[config.mk]
export PLATFORM = asap7
export DESIGN_NAME = l2_snoop_responder
export DESIGN_NICKNAME = d
export VERILOG_FILES = /design/src/rtl/l2_snoop_responder.sv
export SDC_FILE = /design/constraint.sdc
export NUM_CORES = 1
export LEC_CHECK = 0
export ABC_AREA = 1
export BUFFER_PORTS_ARGS = -buffer_cell BUFx4_ASAP7_75t_R
export CORE_MARGIN = 1.5
export CORE_UTILIZATION = 65
export CORNER = BC
export CTS_CLUSTER_SIZE = 16
export DETAILED_ROUTE_END_ITERATION = 16
export PLACE_DENSITY = 0.95
export SLEW_MARGIN = 30
export SYNTH_ARGS = -nofsm -noshare
export SYNTH_HDL_FRONTEND = slang
export SYNTH_SLANG_ARGS = --single-unit
[constraint.sdc]
# times in ps, capacitances in fF
create_clock -name clk -period 323 [get_ports clk]
set_clock_uncertainty 15 [all_clocks]
set_input_delay 80.75 -clock clk [delete_from_list [all_inputs] [get_ports clk]]
set_output_delay 80.75 -clock clk [all_outputs]
set_load 2 [all_outputs]
[src/rtl/l2_snoop_responder.sv]
// -----------------------------------------------------------------------------
// l2_snoop_responder
//   Responder side of the shared-bus snoop protocol. Bus operations issued by
//   other caches are queued in a small FIFO. Each one is looked up in the local
//   L2 tag/MESI array, and the snoop result (HIT / HITM / NOHIT) is driven.
//   On HITM the dirty line is flushed. The matching snoop message is then posted
//   to the local MESI FSM.
//
//   Optional build macro: SNOOP_STATS_EN adds saturating result counters
//   (cnt_hit_o, cnt_hitm_o, cnt_nohit_o) and the CNT_W parameter.
//
// Ports
//   clk, rstb          clock, asynchronous active-low reset
//   snp_valid_i/op_i/addr_i/own_i   incoming bus operation
//   snp_ready_o        FIFO not full (registered)
//   lu_req_o/lu_addr_o, lu_ack_i/lu_hit_i/lu_state_i   tag lookup handshake
//   snp_res_valid_o/snp_res_o       one-cycle snoop result strobe
//   flush_req_o/flush_addr_o, flush_done_i             dirty-line write-back
//   nmsg_valid_o/nmsg_o             one-cycle message strobe to the MESI FSM
// -----------------------------------------------------------------------------
module l2_snoop_responder #(
    parameter int ADDR_W = 32,
    parameter int DEPTH  = 4
`ifdef SNOOP_STATS_EN
    ,
    parameter int CNT_W  = 16
`endif
) (
    input  logic              clk,
    input  logic              rstb,
    input  logic              snp_valid_i,
    input  logic [2:0]        snp_op_i,
    input  logic [ADDR_W-1:0] snp_addr_i,
    input  logic              snp_own_i,
    output logic              snp_ready_o,
    output logic              lu_req_o,
    output logic [ADDR_W-1:0] lu_addr_o,
    input  logic              lu_ack_i,
    input  logic              lu_hit_i,
    input  logic [1:0]        lu_state_i,
    output logic              snp_res_valid_o,
    output logic [1:0]        snp_res_o,
    output logic              flush_req_o,
    output logic [ADDR_W-1:0] flush_addr_o,
    input  logic              flush_done_i,
    output logic              nmsg_valid_o,
    output logic [1:0]        nmsg_o
`ifdef SNOOP_STATS_EN
    ,
    output logic [CNT_W-1:0]  cnt_hit_o,
    output logic [CNT_W-1:0]  cnt_hitm_o,
    output logic [CNT_W-1:0]  cnt_nohit_o
`endif
);

    localparam int PTR_W = $clog2(DEPTH);

    localparam logic [2:0] OP_READ  = 3'd1;
    localparam logic [2:0] OP_WRITE = 3'd2;
    localparam logic [2:0] OP_INV   = 3'd3;
    localparam logic [2:0] OP_RWIM  = 3'd4;

    localparam logic [1:0] RES_HIT   = 2'b00;
    localparam logic [1:0] RES_HITM  = 2'b01;
    localparam logic [1:0] RES_NOHIT = 2'b10;

    localparam logic [1:0] MSG_NONE = 2'd0;
    localparam logic [1:0] MSG_RD   = 2'd1;
    localparam logic [1:0] MSG_RDM  = 2'd2;
    localparam logic [1:0] MSG_INV  = 2'd3;

    localparam logic [1:0] MESI_I = 2'd0;
    localparam logic [1:0] MESI_M = 2'd3;

    typedef enum logic [2:0] {
        ST_IDLE   = 3'd0,
        ST_LOOKUP = 3'd1,
        ST_RESP   = 3'd2,
        ST_FLUSH  = 3'd3,
        ST_NOTIFY = 3'd4
    } state_t;

    // Result/message table; returns {snp_res, nmsg}. A tag hit in state I is a miss.
    function automatic logic [3:0] resolve(input logic [2:0] op,
                                           input logic       hit,
                                           input logic [1:0] st);
        logic [1:0] res;
        logic [1:0] msg;
        res = RES_NOHIT;
        msg = MSG_NONE;
        if (hit && (st != MESI_I)) begin
            case (op)
                OP_READ: begin
                    res = (st == MESI_M) ? RES_HITM : RES_HIT;
                    msg = MSG_RD;
                end
                OP_RWIM: begin
                    res = (st == MESI_M) ? RES_HITM : RES_NOHIT;
                    msg = MSG_RDM;
                end
                OP_INV: begin
                    res = RES_NOHIT;
                    msg = MSG_INV;
                end
                OP_WRITE: begin
                    res = RES_NOHIT;
                    msg = MSG_NONE;
                end
                default: begin
                    res = RES_NOHIT;
                    msg = MSG_NONE;
                end
            endcase
        end
        return {res, msg};
    endfunction

    // FIFO storage and pointers (PTR_W+1 bits so full/empty differ in the MSB)
    logic [2:0]        fifo_op_q   [DEPTH];
    logic [ADDR_W-1:0] fifo_addr_q [DEPTH];
    logic [PTR_W:0]    wr_ptr_q, wr_ptr_d;
    logic [PTR_W:0]    rd_ptr_q, rd_ptr_d;
    logic              snp_ready_q;
    logic              op_legal_s, push_s, pop_s, empty_s, full_d;

    // FSM state, working entry and registered outputs
    state_t            state_q;
    logic [2:0]        work_op_q;
    logic [1:0]        msg_q;
    logic              lu_req_q;
    logic [ADDR_W-1:0] lu_addr_q;
    logic              snp_res_valid_q;
    logic [1:0]        snp_res_q;
    logic              flush_req_q;
    logic [ADDR_W-1:0] flush_addr_q;
    logic              nmsg_valid_q;
    logic [1:0]        nmsg_q;
    logic [3:0]        resolved_s;

    // FIFO control: push/pop decode, next pointers, next-cycle full flag
    always_comb begin
        // Codes 5..7 are not defined bus ops and are dropped like NULL.
        op_legal_s = (snp_op_i >= OP_READ) && (snp_op_i <= OP_RWIM);
        push_s     = snp_valid_i & snp_ready_q & ~snp_own_i & op_legal_s;
        empty_s    = (wr_ptr_q == rd_ptr_q);
        pop_s      = (state_q == ST_IDLE) & ~empty_s;
        if (push_s) begin
            wr_ptr_d = wr_ptr_q + 1'b1;
        end else begin
            wr_ptr_d = wr_ptr_q;
        end
        if (pop_s) begin
            rd_ptr_d = rd_ptr_q + 1'b1;
        end else begin
            rd_ptr_d = rd_ptr_q;
        end
        full_d = (wr_ptr_d[PTR_W] != rd_ptr_d[PTR_W]) &&
                 (wr_ptr_d[PTR_W-1:0] == rd_ptr_d[PTR_W-1:0]);
        resolved_s = resolve(work_op_q, lu_hit_i, lu_state_i);
    end

    // FIFO storage, pointers and registered ready
    always_ff @(posedge clk or negedge rstb) begin
        if (!rstb) begin
            wr_ptr_q    <= '0;
            rd_ptr_q    <= '0;
            snp_ready_q <= 1'b1;
            for (int i = 0; i < DEPTH; i++) begin
                fifo_op_q[i]   <= 3'd0;
                fifo_addr_q[i] <= '0;
            end
        end else begin
            if (push_s) begin
                fifo_op_q[wr_ptr_q[PTR_W-1:0]]   <= snp_op_i;
                fifo_addr_q[wr_ptr_q[PTR_W-1:0]] <= snp_addr_i;
            end
            wr_ptr_q    <= wr_ptr_d;
            rd_ptr_q    <= rd_ptr_d;
            snp_ready_q <= ~full_d;
        end
    end

    // Snoop sequencer: IDLE -> LOOKUP -> RESP -> [FLUSH] -> [NOTIFY] -> IDLE
    always_ff @(posedge clk or negedge rstb) begin
        if (!rstb) begin
            state_q         <= ST_IDLE;
            work_op_q       <= 3'd0;
            msg_q           <= MSG_NONE;
            lu_req_q        <= 1'b0;
            lu_addr_q       <= '0;
            snp_res_valid_q <= 1'b0;
            snp_res_q       <= RES_NOHIT;
            flush_req_q     <= 1'b0;
            flush_addr_q    <= '0;
            nmsg_valid_q    <= 1'b0;
            nmsg_q          <= MSG_NONE;
        end else begin
            snp_res_valid_q <= 1'b0;
            nmsg_valid_q    <= 1'b0;
            nmsg_q          <= MSG_NONE;
            case (state_q)
                ST_IDLE: begin
                    if (pop_s) begin
                        work_op_q <= fifo_op_q[rd_ptr_q[PTR_W-1:0]];
                        lu_addr_q <= fifo_addr_q[rd_ptr_q[PTR_W-1:0]];
                        lu_req_q  <= 1'b1;
                        state_q   <= ST_LOOKUP;
                    end
                end
                ST_LOOKUP: begin
                    // Result is registered straight off the ack so it is
                    // visible during RESP.
                    if (lu_ack_i) begin
                        lu_req_q        <= 1'b0;
                        snp_res_valid_q <= 1'b1;
                        snp_res_q       <= resolved_s[3:2];
                        msg_q           <= resolved_s[1:0];
                        state_q         <= ST_RESP;
                    end
                end
                ST_RESP: begin
                    if (snp_res_q == RES_HITM) begin
                        flush_req_q  <= 1'b1;
                        flush_addr_q <= lu_addr_q;
                        state_q      <= ST_FLUSH;
                    end else if (msg_q != MSG_NONE) begin
                        nmsg_valid_q <= 1'b1;
                        nmsg_q       <= msg_q;
                        state_q      <= ST_NOTIFY;
                    end else begin
                        state_q <= ST_IDLE;
                    end
                end
                ST_FLUSH: begin
                    if (flush_done_i) begin
                        flush_req_q  <= 1'b0;
                        nmsg_valid_q <= 1'b1;
                        nmsg_q       <= msg_q;
                        state_q      <= ST_NOTIFY;
                    end
                end
                ST_NOTIFY: begin
                    state_q <= ST_IDLE;
                end
                default: begin
                    lu_req_q    <= 1'b0;
                    flush_req_q <= 1'b0;
                    state_q     <= ST_IDLE;
                end
            endcase
        end
    end

    assign snp_ready_o     = snp_ready_q;
    assign lu_req_o        = lu_req_q;
    assign lu_addr_o       = lu_addr_q;
    assign snp_res_valid_o = snp_res_valid_q;
    assign snp_res_o       = snp_res_q;
    assign flush_req_o     = flush_req_q;
    assign flush_addr_o    = flush_addr_q;
    assign nmsg_valid_o    = nmsg_valid_q;
    assign nmsg_o          = nmsg_q;

`ifdef SNOOP_STATS_EN
    logic [CNT_W-1:0] cnt_hit_q, cnt_hitm_q, cnt_nohit_q;

    // Saturating per-result counters, updated on each result strobe
    always_ff @(posedge clk or negedge rstb) begin
        if (!rstb) begin
            cnt_hit_q   <= '0;
            cnt_hitm_q  <= '0;
            cnt_nohit_q <= '0;
        end else if (snp_res_valid_q) begin
            case (snp_res_q)
                RES_HIT: begin
                    if (cnt_hit_q != {CNT_W{1'b1}}) cnt_hit_q <= cnt_hit_q + 1'b1;
                end
                RES_HITM: begin
                    if (cnt_hitm_q != {CNT_W{1'b1}}) cnt_hitm_q <= cnt_hitm_q + 1'b1;
                end
                RES_NOHIT: begin
                    if (cnt_nohit_q != {CNT_W{1'b1}}) cnt_nohit_q <= cnt_nohit_q + 1'b1;
                end
                default: begin
                    cnt_hit_q <= cnt_hit_q;
                end
            endcase
        end
    end

    assign cnt_hit_o   = cnt_hit_q;
    assign cnt_hitm_o  = cnt_hitm_q;
    assign cnt_nohit_o = cnt_nohit_q;
`endif

endmodule

## After elaboration in Yosys (flattened, before gate mapping)

Cells that the tools add are included.

| word-level totals | value |
|---|---|
| output and inout bits | 73 |
| register bits after elaboration | 227 |
| word-level logic and storage cells | 113 |

| operators by class | value |
|---|---|
| $add $sub $neg | 2 |
| muxes and demuxes | 42 |
| bitwise operators | 11 |
| reductions and logical operators | 15 |
| equality and inequality tests | 16 |
| magnitude comparators | 5 |

Operators with widths:

| cell | number |
|---|---|
| 128-bit bitwise mux | 1 |
| 32-bit two-way mux | 3 |
| 32-bit binary-select mux with 2-bit select | 1 |
| 32-bit demux with 2-bit select | 1 |
| 3-bit two-way mux | 10 |
| 12-bit bitwise mux | 1 |
| 2-bit two-way mux | 6 |
| 3-bit case mux with 4 select lines | 1 |
| 1-bit two-way mux | 10 |
| 3-bit by 2-bit == test with 1-bit output, second input constant | 3 |
| 3-bit AND reduction | 3 |
| 2-bit inequality test, second input constant | 4 |
| 2-bit case mux with 2 select lines | 2 |
| 3-bit by 1-bit adder with 3-bit output, second input constant | 2 |
| 3-bit binary-select mux with 2-bit select | 1 |
| 3-bit demux with 2-bit select | 1 |
| 3-bit by 1-bit == test with 1-bit output, second input constant | 2 |
| 3-bit == test, second input constant | 2 |
| 3-bit >= comparator, second input constant | 2 |
| 2-bit NOT with 3-bit output | 2 |
| 1-bit case mux with 3 select lines | 2 |
| 2-bit case mux with 3 select lines | 1 |
| 2-bit AND reduction | 3 |
| 3-bit OR reduction | 2 |
| 14 further kinds | 25 |

## Longest topological paths before layout

Gate-level depths: netlist of run 1.

| logic depth | value |
|---|---|
| depth after elaboration | 7 |
| gate-level depth with buffers | 10 |
| depth with buffers taken out | 9 |

## Least setup slack after synthesis of run 1

OpenSTA, ideal clock, no wires.

| timing | value |
|---|---|
| path type | input port to flip-flop |
| start point | input port snp_op_i[1] |
| end point | register fifo_op_q[10] (netlist name) |
| path slack | 80.5 ps |
| stages on the path | 9 |
| setup time | 14.7 ps |
| data required time | 293.3 ps |
| buffers on the path | 3 |
| arrival | 212.9 ps |
| cell sequence | BUFx6f NOR2x2 NOR2x1 OAI21x1 OR3x1 BUFx3 BUFx4f NAND2x1 OA21x2 |

| between the ends | value |
|---|---|
| word-level cells in the longest chain between the ends | 3 |

RTL lines:

| item | RTL line | text |
|---|---|---|
| start: declaration | 32 | `input logic [2:0] snp_op_i,` |
| 3-bit by 1-bit >= comparator with 1-bit output or 3-bit <= comparator (tied branches) | 143 | `op_legal_s = (snp_op_i >= OP_READ) && (snp_op_i <= OP_RWIM);` |
| 1-bit logical AND | 143 |  |
| 1-bit AND | 144 | `push_s = snp_valid_i & snp_ready_q & ~snp_own_i & op_legal_s;` |
| end signal: indexed assignment | 174 | `fifo_op_q[wr_ptr_q[PTR_W-1:0]] <= snp_op_i;` |
| end: declaration | 119 | `logic [2:0] fifo_op_q [DEPTH];` |

Several ways; a longest one is shown, not always the timed one.
A chain may end at the register's enable or synchronous reset.

## Worst setup path after layout of run 1

| timing | value |
|---|---|
| start point | register wr_ptr_q[0] |
| end point | register lu_addr_q[14], in the netlist lu_addr_o[14] |

| between the ends | value |
|---|---|
| word-level cells in the longest chain between the ends | 4 |

RTL lines:

| item | RTL line | text |
|---|---|---|
| start: declaration | 121 | `logic [PTR_W:0] wr_ptr_q, wr_ptr_d;` |
| start signal: assignment | 177 | `wr_ptr_q <= wr_ptr_d;` |
| 3-bit == test | 145 | `empty_s = (wr_ptr_q == rd_ptr_q);` |
| 1-bit NOT | 146 | `pop_s = (state_q == ST_IDLE) & ~empty_s;` |
| 1-bit AND | 146 |  |
| 2-bit AND reduction (no line) | - |  |
| end signal: assignment | 205 | `lu_addr_q <= fifo_addr_q[rd_ptr_q[PTR_W-1:0]];` |
| end: declaration | 131 | `logic [ADDR_W-1:0] lu_addr_q;` |

No other way between the ends.

==> results of run 1 <==
-- worst paths after layout --
path,end
hold reg to reg,nmsg_o[0]
setup reg to reg,lu_addr_o[14]
min in group clk,fifo_addr_q[115]
max in group asynchronous,fifo_addr_q[77]
setup / recovery,lu_addr_o[14]
hold / removal,flush_addr_o[30]
-- worst register-to-register path: stages (launching register included) --
cell	delay, ps
DFFASRHQNx1	68
XOR2x2	38
NOR2x1	10
AOI21x1	42
BUFx6f	37
NOR2x1	31
AO21x1	19
-- metrics by stage --
| step | hold WS (ps) | utilization, % | worst slack, ps |
|---|---|---|---|
| 2_1_floorplan | 21.9 | - | 80.5 |
| 3_3_place_gp | 23.1 | 75.1 | 39.0 |
| 3_5_place_dp | 23.7 | 75.1 | 34.9 |
| 4_1_cts | 8.11 | 78.1 | 67.4 |
| 5_1_grt | 6.18 | 78.1 | 54.9 |
| 6_report | 4.09 | 78.1 | 54.8 |
-- cells by family (layout without fill, tap and decap cells) --
logic type | after synthesis | in the layout
xor gates and xnor gates | 10 | 10
other | 1 | 227
and+or+nand+nor | 368 | 368
DFF | 227 | 227
AOI/OAI and AO/OA | 309 | 309
buffers and inverters | 201 | 323
-- layout make-up --
class / instances / area (sq um)
repair buffers: 147 / 15.5
inverters: 129 / 5.70
flip-flops and latches: 227 / 86.1
well taps: 116 / 3.38
multi-input cells: 687 / 66.0
tie cells: 227 / 9.93
fillers: 1067 / 54.4
clock buffers: 47 / 7.57
-- routing by layer --
metal / part of all wire (%) / vias up
M7: 0 / -
M6: 0 / 0
M5: 3.2 / 0
M4: 15 / 105
M3: 48 / 947
M2: 33 / 5940
M1: - / 3998
-- state kept, by name, summed over array words and instances, names as in the netlist, 3 cells and up --
register and flops:
lu_addr_o 32, rd_ptr_q 3, flush_addr_o 32, state_q 3, fifo_addr_q 128, fifo_op_q 12
wr_ptr_q 3, work_op_q 3
-- cells in the final DEF (no fill, tap or decap), drive strengths merged --
cell         n
BUF        194
TIEHI      227
XNOR2        3
INV        129
NOR2        93
AND2         2
XOR2         7
OA21       173
DFFASRHQN  227
NAND3        1
OA211        1
NOR3         3
NAND2      257
AND3         5
OR3          2
AO21        73
AO22         1
AO32        37
OR4          3
OAI21       12
AOI21       12
AND4         2
-- power groups by stage --
stage | Combinational, mW | Sequential, mW | Clock [mW]
after floorplan | 2.10 | 2.08 | 0
after global placement | 2.43 | 2.13 | 0
after detailed placement | 2.47 | 2.14 | 0
after CTS | 2.49 | 2.12 | 0.963
after global routing | 2.61 | 2.15 | 0.999
final | 2.50 | 2.12 | 0.964
==> results.toml, run 1 <==
[power_and_ir_drop]
power_density_nw_per_um2 = 28800
p_clk_share_pct = 17.2
p_sw_share_pct = 35.8
peakVddDrop_mv = 10.6
p_leak_nw = 98.7
power_switching_mw = 2.00
total_power_mw = 5.59
seqPwrFrac_pct = 38.0
comb_power_share_pct = 44.8
internal-power_mw = 3.59

[floorplan]
design.core.area_sq_um = 249
die_area_sq_um = 357
chipWidth_um = 18.9
ioPinCount = 117
num_rows = 58
dieHeight_um = 18.9
initial_core_util_pct = 66.1

[global_routing]
grt_pass1_vias = 10200
gr-usage-m4_pct = 2.84
grt.busiest_layer = "M2"
track_usage_pct = 10.7
grt_util_m2_pct = 26.7
grt_pass1_wl_um = 5220
grt_overflow = 0
use_m3_pct = 21.1
grt_max_degree = 53

[clock_network]
cts_tree = "built"
ctsHoldBuffers = 0
cts_buffer_depth = 3
cts_max_level = 1
clock-root-buffer = "BUFx4"
clkSlewWorstSetupHoldPaths_ps = 14
cts-buffers-inserted = 26
clock_latency_ps = 73
clock-sinks = 227
ctsResizeCount = 0
postCtsSetupRepairBufs = 0

[timing]
fmax_ghz = 3.73
tightest_slew_ps = 120
tns_ps = 0
rsz0062_at_grt = "no"
fin_crit_ps = 268
setup_viol = 0
slew_headroom_pct = 62.6
hold_viol_final = 0
fin_crit_sh_pct = 83.0
final_max_slew_viol_count = 0

[detailed_routing]
wl_m3_um = 1550
routed_via_density = 6.96
routed_wl_um = 3210
wl_m2_um = 1060
wl_per_cell_um = 2.03
dr.pass1.iters = 4
vias = 11000
wl_m4_um = 496
postRouteAntennaNets = 0
drtIter0Drc = 290
drc = 0

[worst_setup_path]
slowest_delay_ps = 68
arrival_ps = 317
critPathTopFamily = "flip-flops"
cp-end-kind = "register"
cp.required_ps = 372
r2r_cells = 6
worst-path-stages = 6
cp_max_fo = 39
path_buf_inv = 1
cp_cell_sequence = "XOR2x2 -> NOR2x1 -> AOI21x1 -> BUFx6f -> NOR2x1 -> AO21x1"
crit_start = "wr_ptr_q[0]"
crit_path_start_kind = "register"
reg2reg_slack_ps = 55
path_class = "reg2reg"
crit_slowest_cell = "DFFASRHQNx1"
crit_top_cell = "NOR2x1"
reg2reg_from = "wr_ptr_q[0]"

[final_layout]
diodes = 0
nets = 1489
fin_area_sq_um = 194
syn2layout_area_growth_pct = 18.2
layoutNonFillerInstCount = 1580
drive_gt1_share_pct = 26.7

[min_path]
hold_path_class = "in2async"

[logic_synthesis]
synth_xor_xnor_area_share_pct = 0.985
synth_warnings = 1
yosysMostFrequentCell = "NAND2x1"
seq_area_frac_synth_pct = 52.4
syn-cell-area_sq_um = 164
synthTopCellsByCount = "255 x NAND2x1, 227 x DFFASRHQNx1, 173 x OA21x2"
synthDistinctLibCells = 29
synth_simple_gate_area_share_pct = 20.1
synth_compound_area_share_pct = 19.1
synthAdderAreaFrac_pct = 0
netlist.area_leader.share_pct = 52.4
postSynth.asyncResetShare_pct = 100
synth_comb_area_leader = "simple AND/OR/NAND/NOR gates"
synthCells = 1116
ys_seq_elements = 227
synthFlopType = "DFFASRHQNx1"
syn_avg_cell_area_sq_um = 0.147
synth_top_area_cell = "DFFASRHQNx1"
yosys-top-cells-area = "DFFASRHQNx1 52%, NAND2x1 14%, OA21x2 11%, NOR2x1 4.8%, AO21x1 3.9%"

[job]
cap_violations = 0

[placed_design]
dp_hpwl_um = 2210
placed_area_sq_um = 187
dpl.cell_count = 1533
port-buffer-count = 116
place_congestion = 0.533

[run_status]
status = "finished, final reports clean"
Power figures use the tool's default switching activity.
==> inputs of run 2 (changes only) <==
--- a/config.mk
+++ b/config.mk
@@ -5,14 +5,14 @@
 export SDC_FILE = /design/constraint.sdc
 export NUM_CORES = 1
 export LEC_CHECK = 0
-export ABC_AREA = 1
+export ABC_AREA = 0
 export BUFFER_PORTS_ARGS = -buffer_cell BUFx4_ASAP7_75t_R
 export CORE_MARGIN = 1.5
-export CORE_UTILIZATION = 65
+export CORE_UTILIZATION = 60
 export CORNER = BC
 export CTS_CLUSTER_SIZE = 16
 export DETAILED_ROUTE_END_ITERATION = 16
-export PLACE_DENSITY = 0.95
+export PLACE_DENSITY = 0.91
 export SLEW_MARGIN = 30
 export SYNTH_ARGS = -nofsm -noshare
 export SYNTH_HDL_FRONTEND = slang
==> constraint.sdc (replaced) <==
# times in ps, capacitances in fF
create_clock -name clk -period 270 [get_ports clk]
set_clock_uncertainty 15 [all_clocks]
set_input_delay 67.5 -clock clk [delete_from_list [all_inputs] [get_ports clk]]
set_output_delay 67.5 -clock clk [all_outputs]
set_load 2 [all_outputs]
==> run 2 against run 1 <==
Effect of this change: synthesized cell count increased by 0.27%; non-clock buffer count increased by 48; clock power increased by 12%; combinational power increased by 22%; critical path depth decreased by 4; highest routed layer unchanged; largest cell class unchanged; worst hold slack got worse by 1.3 ps; power increased by 17%; sequential cell count unchanged; critical endpoint is now snp_res_o[1].
==> results.toml, run 2 <==
[final_layout]
utilization_pct = 73.2
largest_register = "fifo_addr_q"
diodes = 0
multi_input_area_sq_um = 63.5
drive_gt1_share_pct = 29.9
syn2layout_area_growth_pct = 19.3
nets = 1520
fill_cells = 1191
layout_common_cells = "227 x DFFASRHQNx1, 227 x TIEHIx1, 180 x AO21x1"
largest_reg_flops = 128
register_area_sq_um = 86.1

[detailed_routing]
dr.pass1.iters = 4
wl_per_cell_um = 2.07
routed_via_density = 7.19
postRouteAntennaNets = 0
drtIter0Drc = 384
drc = 0
vias = 11600
routed_wl_um = 3330

[floorplan]
ioPinCount = 117
num_rows = 60
initial_core_util_pct = 61.4
chipWidth_um = 19.5
design.core.area_sq_um = 268
die_area_sq_um = 382
dieHeight_um = 19.5

[worst_setup_path]
cp-end-kind = "output pin"
crit_end = "snp_res_o[1]"
arrival_ps = 157
cp.required_ps = 188
crit_path_start_kind = "register"
path_class = "reg2out"
r2r-end = "lu_addr_o[9]"
worst-path-stages = 2
crit_slowest_cell = "DFFASRHQNx1"
crit_start = "snp_res_o[1]"
reg2reg_from = "rd_ptr_q[0]"
cp_cell_sequence = "INVx1 -> BUFx4"
path_buf_inv = 2
r2r_cells = 5
cp_max_fo = 4
reg2reg_slack_ps = 31
slowest_delay_ps = 53
critPathTopFamily = "flip-flops"

[global_routing]
grt_max_degree = 73
grt_pass1_wl_um = 5290
track_usage_pct = 10.3
grt_overflow = 0
grt_pass1_vias = 10200

[clock_network]
clkSlewWorstSetupHoldPaths_ps = 12
postCtsSetupRepairBufs = 0
cts_max_level = 1
clock-root-buffer = "BUFx4"
clock_latency_ps = 75
cts-buffers-inserted = 25
cts_tree = "built"
cts_buffer_depth = 3
clock-sinks = 227

[logic_synthesis]
synthCells = 1119
syn-cell-area_sq_um = 164
netlist.area_leader.share_pct = 52.4
yosysMostFrequentCell = "DFFASRHQNx1"
synth_top_area_cell = "DFFASRHQNx1"
synthDistinctLibCells = 34
yosys-top-cells-area = "DFFASRHQNx1 52%, AO21x1 9.6%, OA211x2 5.2%, OA21x2 4.5%, INVx1 4.2%"
postSynth.asyncResetShare_pct = 100
syn_avg_cell_area_sq_um = 0.147
seq_area_frac_synth_pct = 52.4
synthFlopType = "DFFASRHQNx1"
synth_warnings = 1
ys_seq_elements = 227
synthTopCellsByCount = "227 x DFFASRHQNx1, 180 x AO21x1, 158 x INVx1"

[timing]
fmax_ghz = 4.17
final_max_slew_viol_count = 0
setup_viol = 0
hold_viol_final = 0
tns_ps = 0
rsz0062_at_grt = "no"
finalWorstSetupSlack_ps = 30.4
tightest_slew_ps = 111
fin_crit_sh_pct = 88.7
fin_crit_ps = 240
slew_headroom_pct = 65.5

[placed_design]
place_congestion = 0.536
post-place-ws_ps = 5.09
dp_hpwl_um = 2300
port-buffer-count = 116

[job]
cap_violations = 0

[power_and_ir_drop]
power_density_nw_per_um2 = 33500
peakVddDrop_mv = 13.8
p_leak_nw = 98.6

[min_path]
hold_path_class = "in2reg"

[run_status]
status = "finished, final reports clean"
run 2: kinds of logic (layout without fill, tap and decap cells):
logic type	count (synthesis)	in the layout	synth area share, %
flops	227	227	52.4
other cells	1	227	0.0266
compound gates	378	378	23.4
buf+inv	249	397	8.94
simple gates	253	253	14.1
xor+xnor	11	11	1.07
run 2: worst min-delay path by stage:
stage | start | cells after the start | endpoint
6_report | snp_op_i[2] | 2 | fifo_op_q[5]
4_1_cts | snp_addr_i[5] | 2 | fifo_addr_q[101]
5_1_grt | snp_op_i[0] | 2 | fifo_op_q[3]
3_3_place_gp | lu_addr_o[3] | 1 | lu_addr_o[3]
2_1_floorplan | lu_addr_o[0] | 1 | lu_addr_o[0]
3_5_place_dp | lu_addr_o[4] | 1 | lu_addr_o[4]
run 2: what timing repair did:
item / CTS / global route
resized for setup: 0 / 0
hold buffers: 31 / 3
endpoints found under the setup margin: 0 / 0
hold endpoints to repair: 105 / 9
run 2: report_power, final:
group          switching [mW]  internal (mW)  total (mW)
combinational            1.47           1.58        3.05
sequential              0.410           2.02        2.43
clock                   0.447          0.635        1.08
total                    2.33           4.24        6.56
run 2: metal layers:
layer	vias to the layer above	wire [um]	GRT usage (%)
M7	-	0	0
M6	0	0	0
M3	1033	1660	21.1
M5	0	102	2.21
M4	114	486	2.26
M2	6256	1090	24.8
M1	4191	-	-
run 2: final cells by class:
type / count / share of cell area, %
flip-flops and latches: 227 / 43.9
multi-input cells: 642 / 32.4
repair buffers: 195 / 9.82
tie cells: 227 / 5.07
inverters: 158 / 3.53
clock buffers: 41 / 3.38
well taps: 120 / 1.79
clock inverters: 3 / 0.112
run 2: worst register-to-register path, stage delays in order (launching register included):
cell         delay (ps)
DFFASRHQNx1          57
BUFx3                30
XNOR2x2              31
AO31x2               16
BUFx3                39
AOI21x1              35
run 2: stage by stage:
stage / cell area [sq um] / hold slack, ps / std cells / power, mW
2_1_floorplan: 174 / 23.0 / 1345 / 4.95
3_3_place_gp: 187 / 24.1 / 1535 / 5.40
3_5_place_dp: 187 / 24.5 / 1535 / 5.46
4_1_cts: 196 / 0.0265 / 1610 / 6.54
5_1_grt: 196 / 0.473 / 1613 / 6.74
6_report: 196 / 2.75 / 1613 / 6.56
==> inputs of run 3 (changes only) <==
==> constraint.sdc (replaced) <==
# times in ps, capacitances in fF
create_clock -name clk -period 225 [get_ports clk]
set_clock_uncertainty 15 [all_clocks]
set_input_delay 56.25 -clock clk [delete_from_list [all_inputs] [get_ports clk]]
set_output_delay 56.25 -clock clk [all_outputs]
set_load 2 [all_outputs]
==> run 3 against run 2 <==
Effect of this change: die area unchanged; routed wire length up 5.0%; non-clock buffer count up 85; register-to-register slack worse by 26 ps; highest routed layer unchanged.
==> results.toml, run 3 (synthesized netlist as in run 2, its figures left out) <==
[worst_setup_path]
cp_max_fo = 2
cp-end-kind = "output pin"
path_buf_inv = 2
crit_slowest_cell = "DFFASRHQNx1"
crit_path_start_kind = "register"
arrival_ps = 149
critPathTopFamily = "flip-flops"
path_class = "reg2out"
slowest_delay_ps = 43
cp_cell_sequence = "INVx1 -> BUFx4"
cp.required_ps = 154

[power_and_ir_drop]
total_power_mw = 8.08
power_density_nw_per_um2 = 39700
peakVddDrop_mv = 16.7
p_leak_nw = 105

[clock_network]
cts_max_level = 1
cts_tree = "built"
cts_buffer_depth = 3
cts-buffers-inserted = 25
clock_latency_ps = 71
clkSlewWorstSetupHoldPaths_ps = 13
clock-sinks = 227
clock-root-buffer = "BUFx4"

[job]
cap_violations = 0

[timing]
fmax_ghz = 4.53
slew_headroom_pct = 75.6
timing.hold.ws_ps = 2.02
final_max_slew_viol_count = 0
fin_crit_ps = 221
setup_viol = 0
hold_viol_final = 0
finalWorstSetupSlack_ps = 4.45
fin_crit_sh_pct = 98.0
tightest_slew_ps = 78.1
tns_ps = 0

[final_layout]
largest_reg_flops = 128
syn2layout_area_growth_pct = 24.0
drive_gt1_share_pct = 33.9
nets = 1605
diodes = 0
layout_common_cells = "227 x DFFASRHQNx1, 227 x TIEHIx1, 180 x AO21x1"
fin_area_sq_um = 204
largest_register = "fifo_addr_q"

[floorplan]
ioPinCount = 117
chipWidth_um = 19.5
die_area_sq_um = 382
dieHeight_um = 19.5
initial_core_util_pct = 61.4
design.core.area_sq_um = 268
num_rows = 60

[global_routing]
track_usage_pct = 10.4
grt_pass1_vias = 10500
grt_pass1_wl_um = 5370
grt_max_degree = 74
grt_overflow = 0

[detailed_routing]
routed_via_density = 7.07
drtIter0Drc = 370
wl_per_cell_um = 2.07
vias = 12000
routed_wl_um = 3500
drc = 0
dr.pass1.iters = 4
postRouteAntennaNets = 0

[placed_design]
port-buffer-count = 116
place_congestion = 0.539
placed_area_sq_um = 189
dp_hpwl_um = 2350
post-place-ws_ps = -19.4

[min_path]
hold_path_class = "in2reg"

[run_status]
status = "finished, final reports clean"
[run 3: stage by stage]
stage                     util, %  std cells
after CTS                    74.4       1645
after global routing         76.1       1694
after global placement       70.6       1550
final                        76.1       1694
after detailed placement     70.6       1550
after floorplan                 -       1345
[run 3: worst reg2reg max path: cells and delay by family, from the launching register on]
family                 cells  stage delay, ps
AOI/OAI and AO/OA          3              59
buffers and inverters      4              58
DFF                        1              42
and+or+nand+nor            1              31
[run 3: area by class of cell]
| class | instances | area [sq um] |
|---|---|---|
| Clock buffer | 39 | 5.90 |
| Clock inverter | 1 | 0.0729 |
| Fill cell | 1126 | 63.9 |
| Inverter | 158 | 6.94 |
| Multi-Input combinational cell | 642 | 63.8 |
| Sequential cell | 227 | 86.1 |
| Tap cell | 120 | 3.50 |
| Tie cell | 227 | 9.93 |
| Timing Repair Buffer | 280 | 27.5 |
[run 3: timing repair]
| action | in CTS | in global routing |
|---|---|---|
| endpoints found under the hold margin | 154 | 30 |
| setup buffers | 6 | 31 |
| cloned | 0 | 1 |
| pin swaps | 0 | 4 |
| endpoints found under the setup margin | 7 | 60 |
| resized for setup | 2 | 9 |
| hold buffers | 49 | 17 |
[run 3: path summary, 6_finish.rpt]
path | slack (ps) | depth (start not counted) | endpoint | startpoint
min | 2 | 3 | fifo_addr_q[36] | snp_addr_i[4]
max | 4 | 2 | lu_addr_o[6] | lu_addr_o[6]
min reg2reg | 29 | 1 | nmsg_o[0] | msg_q[0]
min in group asynchronous | 11 | 4 | snp_res_o[1] | rstb
max in group asynchronous | 126 | 5 | flush_addr_o[29] | rstb
max reg2reg | 5 | 8 | lu_addr_o[24] | rd_ptr_q[0]
[run 3: power by group]
part           internal [mW]  switching (mW)
clock network          0.659           0.512
logic                   2.14            1.89
registers               2.43           0.457
[run 3: per-layer routing]
| layer | track usage [%] | wire length [um] | up-vias |
|---|---|---|---|
| M1 | - | - | 4357 |
| M2 | 25.2 | 1120 | 6425 |
| M3 | 21.2 | 1720 | 1082 |
| M4 | 2.59 | 558 | 105 |
| M5 | 1.99 | 99 | 0 |
| M6 | 0 | 0 | 0 |
| M7 | 0 | 0 | - |
